[src/rtl/trig_unit_seq.sv]
// trig_unit_seq: sequential sine/cosine of an integer degree angle.
// Angle is reduced to [0,360), folded onto a shared quarter-wave ROM.
module trig_unit_seq #(
  parameter int ANGLE_W = 10,
  parameter int FRAC_W  = 12
) (
  input  logic                      clock,
  input  logic                      reset,
  input  logic                      in_valid,
  output logic                      in_ready,
  input  logic signed [ANGLE_W-1:0] in_angle,
  output logic                      out_valid,
  input  logic                      out_ready,
  output logic signed [FRAC_W+1:0]  out_sin,
  output logic signed [FRAC_W+1:0]  out_cos,
  output logic [1:0]                out_quad
);

  localparam int OUT_W = FRAC_W + 2;
  localparam int ACC_W = ANGLE_W + 2;
  localparam logic signed [ACC_W-1:0] DEG360 = ACC_W'(360);
  localparam logic [127:0] PI_Q40 = 128'h3243F6A8885;

  // Elaboration-time sine in Q.40 (Taylor series), rounded to FRAC_W bits.
  function automatic logic [FRAC_W:0] sin_q(input int k);
    logic [127:0] x;
    logic [127:0] x2;
    logic [127:0] term;
    logic [127:0] pos;
    logic [127:0] neg;
    logic [127:0] s;
    x    = (128'(k) * PI_Q40) / 128'd180;
    x2   = (x * x) >> 40;
    term = x;
    pos  = x;
    neg  = '0;
    for (int n = 1; n <= 12; n++) begin
      term = ((term * x2) >> 40) / 128'((2 * n) * (2 * n + 1));
      if ((n % 2) == 1) neg = neg + term;
      else              pos = pos + term;
    end
    s = pos - neg;
    return (FRAC_W+1)'((s + (128'd1 << (39 - FRAC_W))) >> (40 - FRAC_W));
  endfunction

  logic [FRAC_W:0] rom [128];

  for (genvar k = 0; k < 128; k++) begin : g_rom
    if (k <= 90) begin : g_val
      localparam logic [FRAC_W:0] V = sin_q(k);
      assign rom[k] = V;
    end else begin : g_pad
      assign rom[k] = '0;
    end
  end

  typedef enum logic [2:0] {
    IDLE, REDUCE, FOLD, LOOK_SIN, LOOK_COS, DONE
  } state_t;

  state_t state;
  state_t state_next;

  logic signed [ACC_W-1:0] acc;
  logic [6:0] sin_idx;
  logic [6:0] cos_idx;
  logic       sin_neg;
  logic       cos_neg;
  logic [1:0] quad;

  logic [8:0] a;
  logic [6:0] f_sin_idx;
  logic [6:0] f_cos_idx;
  logic       f_sin_neg;
  logic       f_cos_neg;
  logic [1:0] f_quad;

  logic [6:0]             rom_idx;
  logic                   rom_neg;
  logic signed [OUT_W-1:0] mag;
  logic signed [OUT_W-1:0] val;

  logic acc_low;
  logic acc_high;

  assign acc_low  = acc < 0;
  assign acc_high = acc >= DEG360;

  always_comb begin
    state_next = state;
    in_ready   = 1'b0;
    out_valid  = 1'b0;
    case (state)
      IDLE: begin
        in_ready = 1'b1;
        if (in_valid) state_next = REDUCE;
      end
      REDUCE: begin
        if (!acc_low && !acc_high) state_next = FOLD;
      end
      FOLD:     state_next = LOOK_SIN;
      LOOK_SIN: state_next = LOOK_COS;
      LOOK_COS: state_next = DONE;
      DONE: begin
        out_valid = 1'b1;
        if (out_ready) state_next = IDLE;
      end
      default:  state_next = IDLE;
    endcase
  end

  always_ff @(posedge clock) begin
    if (reset) state <= IDLE;
    else       state <= state_next;
  end

  always_comb begin
    a         = acc[8:0];
    f_quad    = 2'd3;
    f_sin_idx = 7'(9'd360 - a);
    f_cos_idx = 7'(a - 9'd270);
    f_sin_neg = 1'b1;
    f_cos_neg = 1'b0;
    unique case (1'b1)
      (a < 9'd90): begin
        f_quad    = 2'd0;
        f_sin_idx = 7'(a);
        f_cos_idx = 7'(9'd90 - a);
        f_sin_neg = 1'b0;
        f_cos_neg = 1'b0;
      end
      (a >= 9'd90 && a < 9'd180): begin
        f_quad    = 2'd1;
        f_sin_idx = 7'(9'd180 - a);
        f_cos_idx = 7'(a - 9'd90);
        f_sin_neg = 1'b0;
        f_cos_neg = 1'b1;
      end
      (a >= 9'd180 && a < 9'd270): begin
        f_quad    = 2'd2;
        f_sin_idx = 7'(a - 9'd180);
        f_cos_idx = 7'(9'd270 - a);
        f_sin_neg = 1'b1;
        f_cos_neg = 1'b1;
      end
      default: ;
    endcase
  end

  // One ROM port: sine index in LOOK_SIN, cosine index otherwise.
  always_comb begin
    rom_idx = cos_idx;
    rom_neg = cos_neg;
    if (state == LOOK_SIN) begin
      rom_idx = sin_idx;
      rom_neg = sin_neg;
    end
    mag = $signed({1'b0, rom[rom_idx]});
    val = rom_neg ? -mag : mag;
  end

  always_ff @(posedge clock) begin
    if (reset) begin
      acc      <= '0;
      sin_idx  <= '0;
      cos_idx  <= '0;
      sin_neg  <= 1'b0;
      cos_neg  <= 1'b0;
      quad     <= '0;
      out_sin  <= '0;
      out_cos  <= '0;
      out_quad <= '0;
    end else begin
      case (state)
        IDLE: begin
          if (in_valid) acc <= {{2{in_angle[ANGLE_W-1]}}, in_angle};
        end
        REDUCE: begin
          if (acc_low)       acc <= acc + DEG360;
          else if (acc_high) acc <= acc - DEG360;
        end
        FOLD: begin
          sin_idx <= f_sin_idx;
          cos_idx <= f_cos_idx;
          sin_neg <= f_sin_neg;
          cos_neg <= f_cos_neg;
          quad    <= f_quad;
        end
        LOOK_SIN: out_sin <= val;
        LOOK_COS: begin
          out_cos  <= val;
          out_quad <= quad;
        end
        default: ;
      endcase
    end
  end

endmodule

[config.mk]
export PLATFORM = asap7
export DESIGN_NAME = trig_unit_seq
export DESIGN_NICKNAME = d
export VERILOG_FILES = /design/src/rtl/trig_unit_seq.sv
export SDC_FILE = /design/constraint.sdc
export NUM_CORES = 1
export LEC_CHECK = 0
export BUFFER_PORTS_ARGS = -buffer_cell BUFx4_ASAP7_75t_R
export CELL_PAD_IN_SITES_DETAIL_PLACEMENT = 1
export CELL_PAD_IN_SITES_GLOBAL_PLACEMENT = 2
export CORE_UTILIZATION = 35
export CORNER = TC
export DETAILED_ROUTE_END_ITERATION = 10
export PLACE_DENSITY = 0.79
export SYNTH_ARGS = -nofsm -noshare
export SYNTH_HDL_FRONTEND = slang
export SYNTH_SLANG_ARGS = --single-unit
[constraint.sdc]
# times in ps, capacitances in fF
create_clock -name clock -period 600 [get_ports clock]
set_clock_uncertainty 20 [all_clocks]
set_input_delay 120 -clock clock [delete_from_list [all_inputs] [get_ports clock]]
set_output_delay 120 -clock clock [all_outputs]
set_load 2 [all_outputs]
==> results.md, run 1 <==
### Clock tree
- **CTS clock-pin slew for the worst setup and hold paths** 22 ps
- **buffers inserted during post-CTS setup optimization** 0
- **H-tree levels** 3
- **number of gates given a new drive strength after cts** 0
- **buffer levels on the longest clock path** 2
- **Root Buffer Master** BUFx4
- **clock sinks** 61
- **number of buffers inserted by hold repair at cts** 0
- **TritonCTS buffer count** 9
- **clock tree from TritonCTS** done
- **clock latency on the worst-skew pair** 64 ps

### Timing
- **post-layout minimum cycle time** 567 ps
- **max frequency** 1.76 GHz
- **setup repair after global routing missed its margin** no
- **Worst Tran Pin Value** 173 ps
- **period utilization** 94.5%
- **setup TNS after final layout** 0 ps
- **Slew HR** 46.0%
- **max-slew violation count** 0
- **total setup violations reported at the end of the flow** 0
- **Final Hold Violating Endpoints** 0
- **Hold Worst Slack** 49.0 ps

### Worst setup path
- **Setup CP Type** reg2reg
- **setup slack of the most critical reg-to-reg path** 33 ps
- **maximum fanout count along the critical path** 22
- **depth of the worst register-to-register path** 9
- **nature of the critical path endpoint** flop
- **required time of the critical path** 640 ps
- **origin of the critical flop-to-flop path** state[0]
- **arrival time of data at the critical path endpoint** 606 ps
- **CP Launch Type** flop
- **terminus of the critical flop-to-flop path** out_sin[3]
- **CP Launch Point** state[0]

### Min path
- **worst hold path cell count** 2
- **launch instance of the worst min-delay path** out_cos[9]
- **end of the worst hold path** out_cos[9]
- **path category of the worst min-delay check** reg2reg

### Floorplan
- **Row Count** 63
- **effective utilization at floorplan** 35.4%
- **core area** 291 µm²
- **area enclosed by the die boundary** 367 µm²
- **die outline width** 19.2 µm
- **ports placed on the boundary** 46
- **die outline height** 19.2 µm

### Routing
- **total detailed-routing wirelength** 2830 µm
- **Pre-antenna DRT Iters** 4
- **post-detailed-route wirelength per cell** 2.81 µm
- **routed via count** 8581
- **drt initial violations** 363
- **residual DRC count** 0
- **mean number of vias per cell** 8.52
- **Routed Antenna Nets** 0

### Layout
- **fill count** 1780
- **number of diodes added for antenna fixing** 0
- **number of cells in the finished layout apart from fillers** 1007
- **number of nets in the layout** 892
- **fraction of layout cells with a size suffix above 1** 37.8%
- **area occupied by registers** 17.8 µm²
- **Area Overhead vs Synth** 5.35%
- **Final Cell Area** 109 µm²
- **area of the multi-input gates** 75.2 µm²

### Yosys
- **Cell variety after synth** 48
- **net count after synthesis** 899
- **fraction of registers with async set or reset after synthesis** 0%
- **cells after synthesis** 883
- **number of warning messages in the yosys log** 1
- **synthesized area divided by synthesized cell count** 0.117 µm²
- **Post-Synthesis Cell Area** 103 µm²
- **fraction of the yosys area taken by sequential cells** 17.3%
- **register bit total from synthesis** 61
- **ys flop type** DFFHQNx1

### Pwr
- **Leakage Power** 107 nW
- **Max IR drop VDD** 3060 µV
- **switching part of the total** 49.3%
- **power per standard cell area** 10300 nW/µm²
- **proportion of power drawn by combinational gates** 72.0%
- **net load switching power** 0.000548 W
- **portion of total power attributed to the clock network** 9.9%
- **cell internal pwr** 0.000565 W
- **part of the power in registers** 18.0%

### Global routing
- **wire length of the first global-routing pass** 4330 µm
- **vias in the first global route** 7822
- **maximum number of pins on one net before global-route repair** 38
- **grt ovf** 0
- **global routing usage summed across all routing layers** 9.20%

### Place
- **cell count after placement** 991
- **post-place instance area** 106 µm²
- **final weighted congestion in routability-driven placement** 0.639
- **Buffers on Ports** 45
- **HPWL Detailed** 2120 µm

### Outcome
- **run status** finished clean

### Job
- **max-cap violation count** 0

==> synth_stat cells, types with 5 or more instances <==
cell type / n / area share [%]
OA211x2: 49 / 5.5
INVx2: 5 / 0.28
AO31x2: 10 / 2.3
AND2x2: 43 / 3.6
OA21x2: 58 / 5.7
OR5x1: 14 / 1.6
AOI22x1: 9 / 1.3
AO211x2: 11 / 2.5
AOI221x1: 6 / 1.2
AOI211x1: 13 / 2.2
INVx1: 63 / 2.7
NAND3x1: 7 / 1.1
AO221x1: 20 / 2.8
NOR2x1: 29 / 2.5
NAND2x1: 58 / 4.9
AOI21x1: 33 / 3.7
AND4x1: 23 / 2.3
BUFx3: 16 / 1.4
OR3x1: 40 / 3.4
AO22x1: 6 / 0.76
OR2x2: 28 / 2.4
AND3x1: 31 / 2.6
OAI21x1: 23 / 2.6
AND5x1: 10 / 1.1
BUFx2: 63 / 4.5
AO21x1: 72 / 6.1
BUFx6f: 6 / 0.85
XNOR2x2: 16 / 2.5
AO32x1: 6 / 0.68
OA31x2: 6 / 1.3
OR4x1: 16 / 1.6
DFFHQNx1: 61 / 17
==> worst max path at each step <==
stage          cells past startpoint          end  slack [ps]
2_1_floorplan                     15   cos_idx[6]          96
3_3_place_gp                      10  out_sin[11]          36
3_5_place_dp                      10  out_sin[11]          39
4_1_cts                           10  out_sin[11]          41
5_1_grt                            9   out_sin[3]          23
6_report                           9   out_sin[3]          33
==> worst max-delay path: stages (launching register included) <==
cell and delay, ps:
DFFHQNx1 77, INVx2 55, AO31x2 44, AOI211x1 64, OR4x1 51, OA211x2 36
OR3x1 47, AND5x1 79, OA211x2 50, AO221x1 31
==> flip-flops by register name, indices dropped and copies added, names as in the netlist <==
register  count
acc          12
out_quad      2
sin_idx       7
quad          1
sin_neg       1
cos_idx       6
out_sin      14
out_cos      14
state         3
cos_neg       1
==> power groups by stage <==
stage	combinational, W	sequential, W	clock (W)
global placement	0.000793	0.000206	0
detailed placement	0.000797	0.000206	0
floorplan	0.000741	0.000191	0
finish	0.000802	0.000201	0.000111
global route	0.000835	0.000203	0.000116
CTS	0.000798	0.000201	0.000112
==> cell type report <==
cell class              count  area share [%]
inverters                  68            2.81
clock inverters             3           0.242
multi-input cells         668            69.3
repair buffers             68            6.19
clock buffers              13            1.69
well taps                 126            3.38
flip-flops and latches     61            16.4
==> per-layer routing <==
layer	routed length [µm]	up-vias	track usage [%]	part of all wire, %
M7	0	-	0	0
M2	1200	4864	22.4	42
M5	46	0	1.56	1.6
M1	-	3252	-	-
M3	1400	417	18.9	50
M4	180	48	1.48	6.4
M6	0	0	0	0
==> through the flow <==
stage | total power, W | util, % | setup WS, ps
after floorplan | 0.000933 | - | 96.2
after global placement | 0.00100 | 36.6 | 35.9
after detailed placement | 0.00100 | 36.6 | 39.3
after CTS | 0.00111 | 37.3 | 41.1
after global routing | 0.00115 | 37.3 | 22.6
final | 0.00111 | 37.3 | 33.2
==> cells by family after synthesis <==
logic type	count (synthesis)	share of synthesized area [%]
AO/OA/AOI/OAI	337	41.1
adder cells (fa/ha/maj)	5	0.778
XOR/XNOR	20	3.11
flip-flops	61	17.3
AND/OR/NAND/NOR	306	28.1
buffers and inverters	154	9.73
==> layout by cell type, fill, tap and decap left out, drive strengths merged, types with 7 or more instances in the layout <==
cell type	n
OR2	28
XNOR2	16
INV	71
BUF	81
AND2	44
OAI21	23
AOI22	9
NOR2	29
NAND2	60
DFFHQN	61
AOI211	13
AO211	11
OA211	49
NAND3	7
AO221	20
OR3	40
AND4	24
AND5	10
AND3	31
AOI21	33
OA21	58
AO31	10
OR4	17
AO21	72
OR5	14
Power figures use the tool's default switching activity.
==> run 2: changes to the inputs <==
ABC_AREA = 1   (was unset)
PLACE_DENSITY = 0.81   (was 0.79)
clock period = 591 ps   (was 600 ps; I/O delays follow)
==> run 2 against run 1 <==
Count of clock-buffer cells in the layout is the same; global-route usage shrank 1.0 points; worst hold slack lost 16 ps; die area shrank 11%; critical path depth grew 8; register-to-register slack gained 13 ps; total power shrank 40%; synthesized area shrank 12%; non-clock buffer count shrank 4.
==> results.md, run 2 <==
### Outcome
- **run status** finished clean

### Timing
- **post-layout minimum cycle time** 545 ps, -21.7 ps
- **Slew HR** 39.5%, -6.4 points
- **max frequency** 1.83 GHz, +4.0%
- **Final Hold Violating Endpoints** 0, unchanged
- **setup repair after global routing missed its margin** no
- **max-slew violation count** 0, unchanged
- **total setup violations reported at the end of the flow** 0, unchanged
- **Worst Tran Pin Value** 194 ps, +20.6 ps
- **period utilization** 92.2%, -2.2 points
- **setup TNS after final layout** 0 ps, unchanged

### Pwr
- **power per standard cell area** 6720 nW/µm², -34%
- **Max IR drop VDD** 1870 µV, -39%
- **Leakage Power** 94.7 nW, -12%
- **Total Power Consumption** 0.000663 W, -40%

### Yosys
- **number of warning messages in the yosys log** 1, unchanged
- **Synth area leaders** DFFHQNx1, AOI21x1, NAND2x1, OAI21x1, AO21x1
- **biggest area consumer among synthesized cells** DFFHQNx1
- **net count after synthesis** 842, -6.3%
- **Cell variety after synth** 38, -21%
- **share of the synthesized area in the top cell type** 19.6%, +2.4 points
- **Post-Synthesis Cell Area** 90.6 µm², -12%
- **top cells by count, synth** INVx1, NAND2x1, AOI21x1
- **most instantiated library cell after synthesis** INVx1
- **fraction of registers with async set or reset after synthesis** 0%, unchanged
- **fraction of the yosys area taken by sequential cells** 19.6%, +2.4 points
- **register bit total from synthesis** 61, unchanged
- **synthesized area divided by synthesized cell count** 0.110 µm², -6.0%
- **ys flop type** DFFHQNx1
- **cells after synthesis** 826, -6.5%

### Place
- **HPWL Detailed** 1730 µm, -19%
- **post-place instance area** 96.5 µm², -9.4%
- **final weighted congestion in routability-driven placement** 0.610, -4.6%
- **Buffers on Ports** 45, unchanged

### Routing
- **residual DRC count** 0, unchanged
- **routed via count** 6820, -21%
- **Routed Antenna Nets** 0, unchanged
- **drt initial violations** 101, -72%
- **post-detailed-route wirelength per cell** 2.20 µm, -22%
- **total detailed-routing wirelength** 2160 µm, -24%
- **Pre-antenna DRT Iters** 3, -1
- **mean number of vias per cell** 6.95, -18%

### Clock tree
- **TritonCTS buffer count** 9, unchanged
- **number of gates given a new drive strength after cts** 0, unchanged
- **clock tree from TritonCTS** done
- **H-tree levels** 3, unchanged
- **number of buffers inserted by hold repair at cts** 0, unchanged
- **clock latency on the worst-skew pair** 64 ps, about the same
- **buffers inserted during post-CTS setup optimization** 0, unchanged
- **buffer levels on the longest clock path** 2, unchanged
- **CTS clock-pin slew for the worst setup and hold paths** 23 ps, about the same
- **Root Buffer Master** BUFx4
- **clock sinks** 61, unchanged

### Layout
- **utilization after layout** 38.6%, +1.3 points
- **number of diodes added for antenna fixing** 0, unchanged
- **leading registers by flop count** out_cos x14, out_sin x14, acc x12
- **Final Cell Area** 98.6 µm², -9.2%
- **number of nets in the layout** 874, -2.0%
- **fraction of layout cells with a size suffix above 1** 23.6%, -14 points
- **Area Overhead vs Synth** 8.82%
- **most frequent standard cell in the layout excluding fill and tap cells** INVx1
- **highest-count cells in the layout ignoring fill and taps** INVx1, NAND2x1, AOI21x1, AO21x1, NOR2x1

### Global routing
- **vias in the first global route** 6517, -17%
- **global routing usage summed across all routing layers** 8.18%, -1.0 points
- **grt ovf** 0, unchanged
- **maximum number of pins on one net before global-route repair** 43, +13%
- **wire length of the first global-routing pass** 3400 µm, -21%

### Min path
- **path category of the worst min-delay check** reg2reg

### Floorplan
- **core area** 255 µm², -12%
- **effective utilization at floorplan** 35.5%, +0.071 points
- **Row Count** 59, -6.3%
- **die outline width** 18.1 µm, -5.6%
- **die outline height** 18.1 µm, -5.6%
- **area enclosed by the die boundary** 327 µm², -11%
- **ports placed on the boundary** 46, unchanged

### Worst setup path
- **nature of the critical path endpoint** flop
- **arrival time of data at the critical path endpoint** 573 ps, -34 ps
- **Setup CP Type** reg2reg
- **maximum fanout count along the critical path** 11, -50%
- **CP Launch Type** flop
- **required time of the critical path** 619 ps, -21 ps

### Job
- **max-cap violation count** 0, unchanged

==> run 2: cell count changes after synthesis, moves of 18 or more <==
cell / before / now
OA211x2: 49 / 15
NAND2x1: 58 / 99
NOR2x1: 29 / 71
AOI21x1: 33 / 96
OAI21x1: 23 / 69
OR2x2: 28 / 0
OR3x1: 40 / 8
AND3x1: 31 / 13
AO21x1: 72 / 91
AND4x1: 23 / 2
INVx1: 63 / 116
BUFx2: 63 / 29
AO221x1: 20 / 2
OA21x2: 58 / 28
==> run 2: where the power goes <==
group / switching (W) / internal, W / leakage [nW] / total, W
logic: 0.000234 / 0.000158 / 78.3 / 0.000392
registers: 0.0000159 / 0.000142 / 13.5 / 0.000158
clock network: 0.0000492 / 0.0000636 / 2.82 / 0.000113
total: 0.000299 / 0.000363 / 94.7 / 0.000663
==> run 2: worst paths after layout <==
path,to,slack [ps],cells after the start,start
max reg2reg,out_sin[11],46,17,state[1]
min reg2reg,out_quad[0],33,1,out_quad[0]
min,out_quad[0],33,1,out_quad[0]
max,out_sin[11],46,17,state[1]
==> run 2: cell families (layout without fill, tap and decap cells) <==
kind of cell | Yosys count | after routing | share of synthesized area [%]
xor gates and xnor gates | 21 | 21 | 3.72
and+or+nand+nor | 257 | 257 | 27.6
DFF | 61 | 61 | 19.6
AOI/OAI and AO/OA | 314 | 314 | 37.8
adders and majority gates | 3 | 3 | 0.595
buffers and inverters | 170 | 207 | 10.7
==> run 2: cell type report <==
class | instances | area (µm²)
well taps | 118 | 3.44
flip-flops and latches | 61 | 17.8
multi-input cells | 595 | 63.1
fillers | 1638 | 157
repair buffers | 64 | 6.37
clock buffers | 13 | 1.88
clock inverters | 3 | 0.248
inverters | 127 | 5.74
==> run 2: layer usage <==
layer,vias up,routed length [µm],track usage [%]
M7,-,0,0
M6,0,0,0
M5,0,30,1.15
M3,237,1130,17.8
M1,2766,-,-
M4,33,115,1.76
M2,3784,879,18.7
==> run 2: worst max-delay path, stage by stage, from the launching register on <==
cell	delay (ps)
DFFHQNx1	82
NOR2x2	27
BUFx3	41
AOI21x1	27
INVx2	18
AOI21x1	58
NOR2x2	37
AOI21x1	24
INVx1	15
AOI21x1	15
AOI21x1	14
INVx1	12
OAI21x1	19
OAI21x1	43
INVx3	22
OAI21x1	18
NAND2x1	16
AOI21x1	14
==> run 2: stage by stage <==
stage,instances,hold WS (ps),setup slack [ps]
2_1_floorplan,826,31.4,71.9
3_3_place_gp,965,33.3,57.5
3_5_place_dp,965,33.2,50.0
4_1_cts,981,33.1,46.6
5_1_grt,981,33.8,18.3
6_report,981,32.5,45.9
